[config.mk]
export PLATFORM = ihp-sg13g2
export DESIGN_NAME = pipe_ctrl_flat
export DESIGN_NICKNAME = d
export VERILOG_FILES = /design/src/rtl/pipe_ctrl_if.sv /design/src/rtl/pipe_ctrl.sv /design/src/flat_wrapper.sv
export SDC_FILE = /design/constraint.sdc
export NUM_CORES = 1
export LEC_CHECK = 0
export BUFFER_PORTS_ARGS = -buffer_cell sg13g2_buf_4
export CAP_MARGIN = 20
export CELL_PAD_IN_SITES_DETAIL_PLACEMENT = 0
export CELL_PAD_IN_SITES_GLOBAL_PLACEMENT = 2
export CORE_UTILIZATION = 22
export DETAILED_ROUTE_END_ITERATION = 6
export GPL_TIMING_DRIVEN = 0
export PLACE_DENSITY = 0.82
export SLEW_MARGIN = 40
export SYNTH_ARGS = -nofsm -noshare
export SYNTH_HDL_FRONTEND = slang
export SYNTH_SLANG_ARGS = --single-unit
export TNS_END_PERCENT = 5
[constraint.sdc]
create_clock -name clk -period 1.2 [get_ports clk]
set_clock_uncertainty 0.2 [all_clocks]
set_input_delay 0.24 -clock clk [delete_from_list [all_inputs] [get_ports clk]]
set_output_delay 0.24 -clock clk [all_outputs]
set_load 0.05 [all_outputs]
[src/rtl/pipe_ctrl_if.sv]
// Execute-stage request / pipeline control bundle for pipe_ctrl.
// The master side raises the requests, and the slave side (the controller) drives the control outputs.
interface pipe_ctrl_if #(
    parameter int ADDR_W = 32
);
    logic              jump_en_i;
    logic [ADDR_W-1:0] jump_addr_i;
    logic              hold_req_i;
    logic              halt_req_i;
    logic              resume_i;
    logic              jump_en_o;
    logic [ADDR_W-1:0] jump_addr_o;
    logic              flush_o;
    logic              stall_pc_o;
    logic              stall_if_id_o;
    logic              stall_id_ex_o;
    logic              halted_o;
    logic              hold_timeout_o;

    modport master (
        output jump_en_i, jump_addr_i, hold_req_i, halt_req_i, resume_i,
        input  jump_en_o, jump_addr_o, flush_o, stall_pc_o, stall_if_id_o,
               stall_id_ex_o, halted_o, hold_timeout_o
    );

    modport slave (
        input  jump_en_i, jump_addr_i, hold_req_i, halt_req_i, resume_i,
        output jump_en_o, jump_addr_o, flush_o, stall_pc_o, stall_if_id_o,
               stall_id_ex_o, halted_o, hold_timeout_o
    );
endinterface

[src/rtl/pipe_ctrl.sv]
// Pipeline sequencing controller: jump redirect with flush bubbles, hold stalls,
// hold watchdog and debug halt/resume.
module pipe_ctrl #(
    parameter int ADDR_W       = 32,
    parameter int FLUSH_CYCLES = 2,
    parameter int HOLD_MAX     = 16
) (
    input  logic          clk,
    input  logic          rst,
    pipe_ctrl_if.slave    bus
);
    localparam int FC_W = $clog2(FLUSH_CYCLES + 1);
    localparam int HC_W = $clog2(HOLD_MAX + 1);

    typedef enum logic [1:0] {
        ST_RUN   = 2'd0,
        ST_FLUSH = 2'd1,
        ST_HOLD  = 2'd2,
        ST_HALT  = 2'd3
    } state_t;

    state_t            state_q, state_d;
    logic [FC_W-1:0]   flush_cnt_q, flush_cnt_d;
    logic [HC_W-1:0]   hold_cnt_q, hold_cnt_d, hold_cnt_inc_s;
    logic              hold_timeout_q, hold_timeout_d;
    logic              jump_en_s, flush_s, stall_s, halted_s;
    logic [ADDR_W-1:0] jump_addr_s;

    // State, counters and sticky watchdog flag
    always_ff @(posedge clk or posedge rst) begin
        if (rst) begin
            state_q        <= ST_RUN;
            flush_cnt_q    <= {FC_W{1'b0}};
            hold_cnt_q     <= {HC_W{1'b0}};
            hold_timeout_q <= 1'b0;
        end else begin
            state_q        <= state_d;
            flush_cnt_q    <= flush_cnt_d;
            hold_cnt_q     <= hold_cnt_d;
            hold_timeout_q <= hold_timeout_d;
        end
    end

    // Hold counter saturates at HOLD_MAX instead of wrapping
    always_comb begin
        if (hold_cnt_q == HC_W'(HOLD_MAX)) begin
            hold_cnt_inc_s = hold_cnt_q;
        end else begin
            hold_cnt_inc_s = hold_cnt_q + HC_W'(1);
        end
    end

    // Next-state and control outputs; priority is halt > jump > hold
    always_comb begin
        state_d        = state_q;
        flush_cnt_d    = flush_cnt_q;
        hold_cnt_d     = hold_cnt_q;
        hold_timeout_d = hold_timeout_q;
        jump_en_s      = 1'b0;
        jump_addr_s    = {ADDR_W{1'b0}};
        flush_s        = 1'b0;
        stall_s        = 1'b0;
        halted_s       = 1'b0;
        case (state_q)
            ST_RUN: begin
                if (bus.halt_req_i) begin
                    state_d = ST_HALT;
                end else if (bus.jump_en_i) begin
                    jump_en_s   = 1'b1;
                    jump_addr_s = bus.jump_addr_i;
                    flush_s     = 1'b1;
                    if (FLUSH_CYCLES == 1) begin
                        state_d = ST_RUN;
                    end else begin
                        state_d     = ST_FLUSH;
                        flush_cnt_d = FC_W'(FLUSH_CYCLES - 1);
                    end
                end else if (bus.hold_req_i) begin
                    stall_s    = 1'b1;
                    state_d    = ST_HOLD;
                    hold_cnt_d = HC_W'(1);
                end else begin
                    state_d = ST_RUN;
                end
            end
            ST_FLUSH: begin
                // Requests seen here come from wrong-path slots being flushed
                flush_s = 1'b1;
                if (bus.halt_req_i) begin
                    state_d     = ST_HALT;
                    flush_cnt_d = {FC_W{1'b0}};
                end else if (flush_cnt_q <= FC_W'(1)) begin
                    state_d     = ST_RUN;
                    flush_cnt_d = {FC_W{1'b0}};
                end else begin
                    flush_cnt_d = flush_cnt_q - FC_W'(1);
                end
            end
            ST_HOLD: begin
                stall_s = bus.hold_req_i;
                if (bus.halt_req_i) begin
                    state_d = ST_HALT;
                end else if (!bus.hold_req_i) begin
                    state_d    = ST_RUN;
                    hold_cnt_d = {HC_W{1'b0}};
                end else if (hold_cnt_q >= HC_W'(HOLD_MAX - 1)) begin
                    state_d        = ST_HALT;
                    hold_cnt_d     = hold_cnt_inc_s;
                    hold_timeout_d = 1'b1;
                end else begin
                    hold_cnt_d = hold_cnt_inc_s;
                end
            end
            ST_HALT: begin
                halted_s = 1'b1;
                stall_s  = 1'b1;
                if (bus.resume_i && !bus.halt_req_i) begin
                    state_d     = ST_RUN;
                    hold_cnt_d  = {HC_W{1'b0}};
                    flush_cnt_d = {FC_W{1'b0}};
                end else begin
                    state_d = ST_HALT;
                end
            end
            default: begin
                state_d = ST_RUN;
            end
        endcase
    end

    // Mealy outputs would follow the inputs in reset, so force them quiet while rst is high
    always_comb begin
        if (rst) begin
            bus.jump_en_o     = 1'b0;
            bus.jump_addr_o   = {ADDR_W{1'b0}};
            bus.flush_o       = 1'b0;
            bus.stall_pc_o    = 1'b0;
            bus.stall_if_id_o = 1'b0;
            bus.stall_id_ex_o = 1'b0;
            bus.halted_o      = 1'b0;
        end else begin
            bus.jump_en_o     = jump_en_s;
            bus.jump_addr_o   = jump_addr_s;
            bus.flush_o       = flush_s;
            bus.stall_pc_o    = stall_s;
            bus.stall_if_id_o = stall_s;
            bus.stall_id_ex_o = stall_s;
            bus.halted_o      = halted_s;
        end
    end

    assign bus.hold_timeout_o = hold_timeout_q;
endmodule

[src/flat_wrapper.sv]
// flat-port wrapper written by rule: the top's interface ports become plain ports
module pipe_ctrl_flat 
#(
    parameter int ADDR_W       = 32,
    parameter int FLUSH_CYCLES = 2,
    parameter int HOLD_MAX     = 16
)
  (clk, rst, bus_jump_en_i, bus_jump_addr_i, bus_hold_req_i, bus_halt_req_i, bus_resume_i, bus_jump_en_o, bus_jump_addr_o, bus_flush_o, bus_stall_pc_o, bus_stall_if_id_o, bus_stall_id_ex_o, bus_halted_o, bus_hold_timeout_o);
  pipe_ctrl_if #(.ADDR_W(ADDR_W)) bus_i ();
  input  logic clk;
  input  logic rst;
  input wire logic [$bits(bus_i.jump_en_i)-1:0] bus_jump_en_i;
  input wire logic [$bits(bus_i.jump_addr_i)-1:0] bus_jump_addr_i;
  input wire logic [$bits(bus_i.hold_req_i)-1:0] bus_hold_req_i;
  input wire logic [$bits(bus_i.halt_req_i)-1:0] bus_halt_req_i;
  input wire logic [$bits(bus_i.resume_i)-1:0] bus_resume_i;
  output wire logic [$bits(bus_i.jump_en_o)-1:0] bus_jump_en_o;
  output wire logic [$bits(bus_i.jump_addr_o)-1:0] bus_jump_addr_o;
  output wire logic [$bits(bus_i.flush_o)-1:0] bus_flush_o;
  output wire logic [$bits(bus_i.stall_pc_o)-1:0] bus_stall_pc_o;
  output wire logic [$bits(bus_i.stall_if_id_o)-1:0] bus_stall_if_id_o;
  output wire logic [$bits(bus_i.stall_id_ex_o)-1:0] bus_stall_id_ex_o;
  output wire logic [$bits(bus_i.halted_o)-1:0] bus_halted_o;
  output wire logic [$bits(bus_i.hold_timeout_o)-1:0] bus_hold_timeout_o;
  assign bus_i.jump_en_i = bus_jump_en_i;
  assign bus_i.jump_addr_i = bus_jump_addr_i;
  assign bus_i.hold_req_i = bus_hold_req_i;
  assign bus_i.halt_req_i = bus_halt_req_i;
  assign bus_i.resume_i = bus_resume_i;
  assign bus_jump_en_o = bus_i.jump_en_o;
  assign bus_jump_addr_o = bus_i.jump_addr_o;
  assign bus_flush_o = bus_i.flush_o;
  assign bus_stall_pc_o = bus_i.stall_pc_o;
  assign bus_stall_if_id_o = bus_i.stall_if_id_o;
  assign bus_stall_id_ex_o = bus_i.stall_id_ex_o;
  assign bus_halted_o = bus_i.halted_o;
  assign bus_hold_timeout_o = bus_i.hold_timeout_o;
  pipe_ctrl #(.ADDR_W(ADDR_W), .FLUSH_CYCLES(FLUSH_CYCLES), .HOLD_MAX(HOLD_MAX)) u_core (.clk(clk), .rst(rst), .bus(bus_i));
endmodule
==> reports/qor.yml, run 1 <==
routing:
  drt-initial-drc-count: 52
  ant_nets: 0
  vias: 1067
  wl_per_cell_microns: 28.4
  wl_microns: 5760
  drc: 0
  drt-pass1-iter-count: 4
  avgViaCountPerCell: 5.26
power_and_ir_drop:
  p_int_uw: 776
  p_comb_share_pct: 33.9
  total_power_uw: 1020
  p_sw_uw: 246
  clock_power_share_pct: 16.0
  seqPwrFrac_pct: 50.1
  powerDensity_nw_per_um2: 306
  worst_ir_drop_vdd_v: 0.00177
  p_leak_uw: 0.281
  switching_share_pct: 24.1
placed_design:
  place_area_sq_um: 2840
  hpwl_microns: 4670
  numPortBuffers: 76
  preCtsSetupSlack_ns: -0.485
  gp_congestion: 0.624
timing:
  max_freq_mhz: 652
  setup_viol: 45
  slew-limit-headroom_pct: 90.2
  fin_crit_ns: 1.53
  rsz0062_at_grt: "yes"
  worstMarginPinSlew_ns: 0.246
  period_share_pct: 128
  setup_slack_ns: -0.334
  drv_fanout: 0
  slew_violations: 0
  hold_viol_final: 0
min_path:
  hold_class: "flop to flop"
  hold_depth: 2
outcome:
  status: "finished with violations"
  violations: "setup timing"
yosys:
  yosysWarnings: 1
  avgSynthCellArea_sq_um: 13.9
  synth_area_sq_um: 1590
  yosysSeqAreaShare_pct: 30.8
  yosysUniqueCellTypes: 24
  ys_ff_latch: 10
  synth_nets: 152
  ys.flop_type: "dfrbpq_1"
  syn_inst: 114
global_route:
  antenna_found_initial: 0
  grt_pass1_wl_microns: 8700
  grt_use_total_pct: 5.59
  grt_max_degree: 9
  globalRoutemetal4Util_pct: 0.0666
  use_metal3_pct: 9.46
  grt_pass1_vias: 1207
  use_metal2_pct: 13.2
  busiest_layer: "Metal2"
  globalRouteOverflowTotal: 0
critical_path:
  start_kind: "flop"
  required_ns: 0.76
  crit_chain: "buf_8, nor2_2, and4_1, buf_8, buf_16, buf_16, and2_2, buf_8"
  r2r_cells: 6
  slowest_delay_ns: 0.19
  crit_slowest_cell: "dfrbpq_2"
  critPathCaptureType: "output pin"
  cp_max_fo: 8
  path_common_cell: "buf_8"
  critical_path_class: "flop to output pin"
  arrival_ns: 1.09
clock_tree:
  cts-root-buf: "buf_4"
  clock_path_buffers: 2
  cts_max_level: 1
  cts_buffers: 3
  tritoncts: "done"
  clk_pin_slew_ns: 0.04
  clk_latency_ns: 0.17
  postCtsHoldBufs: 0
  cts_sinks: 10
cells_and_area:
  fin_nets: 243
  final_core_util_pct: 47.6
  area_growth_pct: 110
  layout-drive-gt1-share_pct: 63.1
  n_antenna_cell: 0
  final_area_sq_um: 3340
floorplanning:
  taps: 0
  die_y_microns: 120
  core_area_sq_um: 7030
  die_w_microns: 120
  ioPinCount: 77
  start_util_pct: 22.6
  rows: 22
  fp.dieArea_sq_um: 14400
job:
  maxCapViolations: 0
## layout make-up
type	instances	area, sq um
flip-flops and latches	10	492
fillers	410	3680
inverters	8	49.0
multi-input cells	88	891
plain buffers	7	230
clock buffers	3	43.5
repair buffers	87	1640
## final timing paths
path	start	end	slack [ns]
worst max-delay path	u_core.state_q[1]$_DFFE_PP0P_	bus_jump_addr_o[22]	-0.33
worst min-delay path	u_core.bus.hold_timeout_o$_DFFE_PP0P_	u_core.bus.hold_timeout_o$_DFFE_PP0P_	0.09
worst max register to register	u_core.state_q[1]$_DFFE_PP0P_	u_core.hold_cnt_q[3]$_DFFE_PP0P_	-0.09
worst min register to register	u_core.bus.hold_timeout_o$_DFFE_PP0P_	u_core.bus.hold_timeout_o$_DFFE_PP0P_	0.09
max in group asynchronous	rst	u_core.bus.hold_timeout_o$_DFFE_PP0P_	0.56
min in group asynchronous	rst	u_core.hold_cnt_q[1]$_DFFE_PP0P_	0.21
## synth_stat cells, types with 2 or more instances
master    number  area [sq um]
dfrbpq_1      10           490
nand2_1        3          21.8
a21o_1         2          25.4
o21ai_1       11          99.8
buf_16         3           136
inv_1          8          43.5
buf_8          3          70.8
nor2_1         7          50.8
nand3_1        4          36.3
nand3b_1       2          25.4
and2_1        32           290
nor3_1         2          18.1
buf_1          2          14.5
a21oi_1        4          36.3
nor2b_1        3          27.2
nand2b_1       5          45.4
and4_1         2          29.0
nor2_2         2          21.8
a22oi_1        4          43.4
## layout by cell type, fill, tap and decap left out, drive strengths merged
cell    synthesis  final
a21o            2      2
a21oi           4      4
a22oi           4      4
and2           32     32
and3            1      1
and4            2      2
buf             8     97
dfrbpq         10     10
inv             8      8
mux2            1      1
nand2           3      3
nand2b          5      5
nand3           4      4
nand3b          2      2
nor2            9      9
nor2b           4      4
nor3            2      2
nor4            1      1
o21ai          11     11
or2             1      1
## repair_timing
action | 4_1_cts | 5_1_grt
cloned | 0 | 0
endpoints found under the setup margin | 46 | 47
gates resized for setup | 51 | 3
setup buffers | 3 | 1
pin swaps | 23 | 4
## through the flow
step / setup TNS [ns] / std cells / hold WS [ns]
after floorplan: -1.73 / 114 / 0.0721
after global placement: -6.77 / 190 / 0.0749
final: -11.30 / 203 / 0.0883
after detailed placement: -15.23 / 197 / 0.0822
after global routing: -14.26 / 203 / 0.116
after CTS: -12.18 / 202 / 0.0941
## kinds of logic (layout without fill, tap and decap cells)
kind of cell	count (synthesis)	in the layout	synth area share, %
AOI/OAI and AO/OA	21	21	12.9
buffers and inverters	16	105	16.7
DFF	10	10	30.8
muxes	1	1	1.14
and+or+nand+nor	66	66	38.5
## routing by layer
metal / part of all wire (%) / wire, microns
Metal2: 50 / 2910
Metal3: 48 / 2770
Metal4: 1.5 / 84
Metal5: 0 / 0
## worst max-delay path: cells and delay by family (launching register included)
family,cells,cell delay [ns]
buffers and inverters,5,0.41
DFF,1,0.19
and+or+nand+nor,3,0.32
## power by group through the flow
stage / clock network [uW] / registers (uW) / logic [uW]
floorplan: 0 / 510 / 184
global placement: 0 / 513 / 306
detailed placement: 0 / 516 / 316
CTS: 169 / 513 / 340
global route: 182 / 515 / 373
finish: 163 / 512 / 347
## registers in the layout, summed over array words and instances (netlist names)
register and count:
u_core.state_q 2, u_core.hold_cnt_q 5, u_core.flush_cnt_q 2, u_core.bus.hold_timeout_o 1
Note: power is estimated with default switching activity, not from simulation.
==> inputs of run 2 (changes only) <==
Settings changed: CORE_ASPECT_RATIO set to 0.75.
==> run 2 against run 1 <==
Net effect:
- the flow still finishes with violations (setup timing)
- clock power about the same
- final cell count up 2.0%
- maximum frequency up 5.9%
- final area up 4.7%
- register-to-register slack about the same
- sequential power about the same
- non-clock buffer count up 4
- highest routed layer unchanged
==> reports/qor.yml, run 2 (synthesized netlist as in run 1, its figures left out) <==
critical_path:
  cp_max_fo: 8
  critical_path_class: "flop to output pin"
  critPathLaunch: "u_core.state_q[1]$_DFFE_PP0P_"
  critPathCaptureType: "output pin"
  r2r-end: "u_core.state_q[0]$_DFFE_PP0P_"
  r2r_cells: 7
  ff2ff_setup_slack_ns: -0.09
  start_kind: "flop"
  arrival_ns: 1.01
  required_ns: 0.76
  r2r-start: "u_core.state_q[0]$_DFFE_PP0P_"
job:
  maxCapViolations: 0
clock_tree:
  clock_path_buffers: 2
  cts_sinks: 10
  tritoncts: "done"
  clk_pin_slew_ns: 0.04
  clk_latency_ns: 0.16
  cts_max_level: 1
  cts_buffers: 3
  cts-root-buf: "buf_4"
cells_and_area:
  fillers: 389
  largest_reg_flops: 5
  n_antenna_cell: 0
  regMostFlops: "u_core.hold_cnt_q"
  layout-drive-gt1-share_pct: 65.7
  largestRegisters: "u_core.hold_cnt_q x5, u_core.flush_cnt_q x2, u_core.state_q x2"
  area_growth_pct: 120
  final_area_sq_um: 3500
  layout_commonest_cell: "buf_4"
  fin_nets: 247
  layout_common_cells: "buf_4, buf_8, and2_2"
floorplanning:
  ioPinCount: 77
  taps: 0
  core_area_sq_um: 7000
  die_w_microns: 133
  start_util_pct: 22.7
  fp.dieArea_sq_um: 14500
  rows: 19
  die_y_microns: 109
timing:
  rsz0062_at_grt: "yes"
  period_share_pct: 121
  setup_viol: 44
  slew-limit-headroom_pct: 89.9
  fin_crit_ns: 1.45
  hold_viol_final: 0
  setup_slack_ns: -0.249
  slew_violations: 0
  max_freq_mhz: 690
  drv_fanout: 0
  worstMarginPinSlew_ns: 0.254
  tns_ns: -8.67
placed_design:
  place_area_sq_um: 2840
  gp_congestion: 0.627
  numPortBuffers: 76
  hpwl_microns: 4450
routing:
  avgViaCountPerCell: 5.00
  wl_metal2_microns: 2920
  wl_metal4_microns: 5
  wl_microns: 5640
  vias: 1035
  drc: 0
  wl_per_cell_microns: 27.2
  drt-pass1-iter-count: 3
  wl_metal3_microns: 2720
  drt-initial-drc-count: 42
  ant_nets: 0
  highest_layer: "Metal4"
power_and_ir_drop:
  p_sw_uw: 258
  switching_share_pct: 24.0
  p_leak_uw: 0.275
  p_comb_share_pct: 37.3
  total_power_uw: 1080
  worst_ir_drop_vdd_v: 0.00418
  seqPwrFrac_pct: 47.8
  clock_power_share_pct: 14.9
  powerDensity_nw_per_um2: 308
  p_int_uw: 820
min_path:
  hold_class: "flop to flop"
  worst_hold_startpoint: "u_core.bus.hold_timeout_o$_DFFE_PP0P_"
  hold_end: "u_core.bus.hold_timeout_o$_DFFE_PP0P_"
  hold_depth: 2
outcome:
  violations: "setup timing"
  status: "finished with violations"
global_route:
  grt_use_total_pct: 5.56
  grt_pass1_vias: 1218
  antenna_found_initial: 0
  globalRouteOverflowTotal: 0
  grt_max_degree: 9
  grt_pass1_wl_microns: 9180
run 2: changes by cell type in the layout (fill, tap and decap cells not counted), sizes merged:
cell and delta:
buf +4
run 2: metal layers:
layer / vias up / GRT usage, %
Metal1: 569 / -
Metal2: 464 / 13.7
Metal3: 2 / 9.04
Metal4: 0 / 0
Metal5: - / 0
run 2: critical path: stages, from the launching register on:
cell and delay [ns]:
dfrbpq_2 0.19, nor2_2 0.05, and4_1 0.16, buf_8 0.11, buf_16 0.07, buf_16 0.06, and2_2 0.10, buf_8 0.09
run 2: through the flow:
step	instances	utilization (%)	setup slack (ns)	hold slack [ns]
global placement	190	39.8	-0.225	0.0765
detailed placement	197	40.5	-0.401	0.0756
CTS	207	49.7	-0.268	0.0885
floorplan	114	-	-0.0606	0.0721
finish	207	50.0	-0.249	0.0827
global route	207	50.0	-0.309	0.118
run 2: power by group through the flow:
stage | Clock [uW] | Sequential [uW] | Combinational (uW)
6_report | 161 | 515 | 402
3_5_place_dp | 0 | 517 | 316
5_1_grt | 179 | 520 | 427
3_3_place_gp | 0 | 514 | 305
4_1_cts | 168 | 516 | 394
2_1_floorplan | 0 | 510 | 184
run 2: area by class of cell:
class	count	area, sq um	share of cell area (%)
plain buffers	7	230	6.58
inverters	8	56.2	1.61
flip-flops and latches	10	494	14.1
clock buffers	3	43.5	1.24
repair buffers	91	1770	50.4
multi-input cells	88	911	26.0
run 2: worst max-delay path by stage:
stage / endpoint / cells after the start
after CTS: bus_jump_addr_o[25] / 7
after detailed placement: bus_jump_addr_o[25] / 8
after global placement: bus_jump_addr_o[8] / 7
after global routing: bus_jump_addr_o[22] / 7
final: bus_jump_addr_o[5] / 7
after floorplan: bus_jump_addr_o[10] / 6
run 2: repair_timing:
item                                    in CTS  in global routing
pin swaps                                   26                  7
resized for setup                           64                  6
endpoints found under the setup margin      46                 47
hold buffers                                 0                  0
setup buffers                                8                  1
gates cloned                                 0                  0
==> inputs of run 3 (changes only) <==
Settings changed: ABC_AREA set to 1, CORE_UTILIZATION 22 to 21, PLACE_DENSITY 0.82 to 0.84.
==> run 3 against run 2 <==
Net effect:
- critical path type is now input pin to output pin
- first-iteration DRC count is 12% lower
- sequential cell count stayed put
- highest routed layer unchanged
- area after synthesis is 1.5% lower
- critical endpoint is now bus_flush_o
- synthesized cell count is 22% higher
- hold slack worse by 0.026 ns
- the flow still finishes with violations (setup timing)
==> reports/qor.yml, run 3 <==
timing:
  worstMarginPinSlew_ns: 0.214
  setup_slack_ns: -0.331
  period_share_pct: 128
  hold_viol_final: 0
  drv_fanout: 0
  fin_crit_ns: 1.53
  slew-limit-headroom_pct: 91.5
  slew_violations: 0
  setup_viol: 43
  rsz0062_at_grt: "yes"
  max_freq_mhz: 653
  tns_ns: -11.28
cells_and_area:
  largestRegisters: "u_core.hold_cnt_q x5, u_core.flush_cnt_q x2, u_core.state_q x2"
  layout-drive-gt1-share_pct: 60.8
  layout_common_cells: "buf_4, buf_8, nor2b_2"
  fillers: 438
  final_core_util_pct: 49.4
  largest_reg_flops: 5
  area_growth_pct: 125
  layout_commonest_cell: "buf_4"
  regMostFlops: "u_core.hold_cnt_q"
  fin_nets: 271
  n_antenna_cell: 0
min_path:
  hold_class: "input pin to flop"
power_and_ir_drop:
  p_leak_uw: 0.269
  worst_ir_drop_vdd_v: 0.00160
  powerDensity_nw_per_um2: 329
floorplanning:
  rows: 19
  taps: 0
  die_w_microns: 135
  start_util_pct: 21.9
  core_area_sq_um: 7140
  fp.dieArea_sq_um: 14800
  ioPinCount: 77
  die_y_microns: 110
clock_tree:
  clk_latency_ns: 0.17
  cts_max_level: 1
  cts-root-buf: "buf_4"
  cts_buffers: 3
  tritoncts: "done"
  cts_sinks: 10
  clk_pin_slew_ns: 0.04
  clock_path_buffers: 2
critical_path:
  r2r-start: "u_core.state_q[1]$_DFFE_PP0P_"
  crit_path_end: "bus_flush_o"
  critical_path_class: "input pin to output pin"
  cp_max_fo: 8
  r2r_cells: 7
  start_kind: "input pin"
  arrival_ns: 1.09
  critPathLaunch: "rst"
  r2r-end: "u_core.hold_cnt_q[4]$_DFFE_PP0P_"
  ff2ff_setup_slack_ns: -0.09
  critPathCaptureType: "output pin"
  required_ns: 0.76
outcome:
  violations: "setup timing"
  status: "finished with violations"
yosys:
  synth_area_sq_um: 1570
  synthXorXnorAreaFrac_pct: 0
  netlist_top_cells_area: "dfrbpq_1, nor2b_1, nand2_1, nor2_1, inv_1"
  ys_ff_latch: 10
  avgSynthCellArea_sq_um: 11.3
  synth_common_cells: "nor2b_1, nand2_1, inv_1"
  syn_inst: 139
  ys.flop_type: "dfrbpq_1"
  synth_most_common_cell: "nor2b_1"
  synth_nets: 177
  yosys.area.top_type_share_pct: 31.3
  synth_comb_area_leader: "simple AND/OR/NAND/NOR gates"
  yosysSeqAreaShare_pct: 31.3
  yosysUniqueCellTypes: 17
  yosys.area_share.simple_pct: 51.9
  yosysWarnings: 1
  muxShareOfSynthArea_pct: 0
  yosysTopAreaCell: "dfrbpq_1"
  synth_compound_area_share_pct: 6.95
routing:
  drc: 0
  avgViaCountPerCell: 4.84
  wl_microns: 5730
  wl_per_cell_microns: 24.7
  vias: 1124
  ant_nets: 0
  drt-initial-drc-count: 37
  drt-pass1-iter-count: 4
placed_design:
  gp_congestion: 0.580
  preCtsSetupSlack_ns: -0.572
  numPortBuffers: 76
  hpwl_microns: 4760
global_route:
  grt_max_degree: 9
  antenna_found_initial: 0
  grt_pass1_wl_microns: 8740
  grt_pass1_vias: 1225
  globalRouteOverflowTotal: 0
  grt_use_total_pct: 5.36
job:
  maxCapViolations: 0
## run 3: critical path: stages
cell and delay, ns:
buf_4 0.07, inv_4 0.03, buf_2 0.14, nand3_1 0.15, buf_8 0.12, buf_16 0.07
buf_16 0.07, o21ai_1 0.04, buf_4 0.15
## run 3: cell families after synthesis
kind of cell	after synthesis
AOI/OAI and AO/OA	12
buffers and inverters	21
DFF	10
and+or+nand+nor	96
## run 3: per-layer routing
| layer | GRT usage, % | vias to the layer above | wire (microns) |
|---|---|---|---|
| Metal2 | 14.0 | 502 | 3510 |
| Metal3 | 8.06 | 2 | 2220 |
| Metal4 | 0 | 0 | 1 |
| Metal1 | - | 620 | - |
| Metal5 | 0 | - | 0 |
## run 3: power breakdown
group	switching (uW)	internal [uW]	total (uW)
sequential	28.6	510	539
combinational	215	227	443
clock	76.0	101	177
total	320	839	1160
## run 3: layout make-up
cell class	instances	area (sq um)	share of cell area (%)
timing repair buffer	89	1660	47.0
multi-input combinational	108	1060	30.0
sequential	10	494	14.0
buffer	6	163	4.63
inverter	15	105	2.98
clock buffer	4	50.8	1.44
## run 3: how the worst min path moves through the flow
stage	startpoint	end	slack, ns	cells after the start
after detailed placement	u_core.bus.hold_timeout_o$_DFFE_PP0P_	u_core.bus.hold_timeout_o$_DFFE_PP0P_	0.08	2
after floorplan	u_core.flush_cnt_q[0]$_DFFE_PP0P_	u_core.flush_cnt_q[1]$_DFFE_PP0P_	0.08	2
final	bus_halt_req_i	u_core.bus.hold_timeout_o$_DFFE_PP0P_	0.06	2
after global placement	u_core.bus.hold_timeout_o$_DFFE_PP0P_	u_core.bus.hold_timeout_o$_DFFE_PP0P_	0.09	2
after global routing	bus_halt_req_i	u_core.bus.hold_timeout_o$_DFFE_PP0P_	0.06	2
after CTS	bus_halt_req_i	u_core.bus.hold_timeout_o$_DFFE_PP0P_	0.06	2
## run 3: timing repair
action | in CTS | in global routing
setup buffers | 6 | 2
resized for setup | 44 | 11
pin swaps | 4 | 2
hold buffers | 0 | 0
endpoints found under the setup margin | 39 | 46
## run 3: metrics by stage
stage	cells	total power, uW	area, sq um	hold slack, ns
floorplan	139	797	1800	0.0781
CTS	230	1160	3430	0.0555
global route	232	1220	3530	0.0552
finish	232	1160	3530	0.0572
global placement	215	950	2910	0.0851
detailed placement	220	954	2940	0.0778
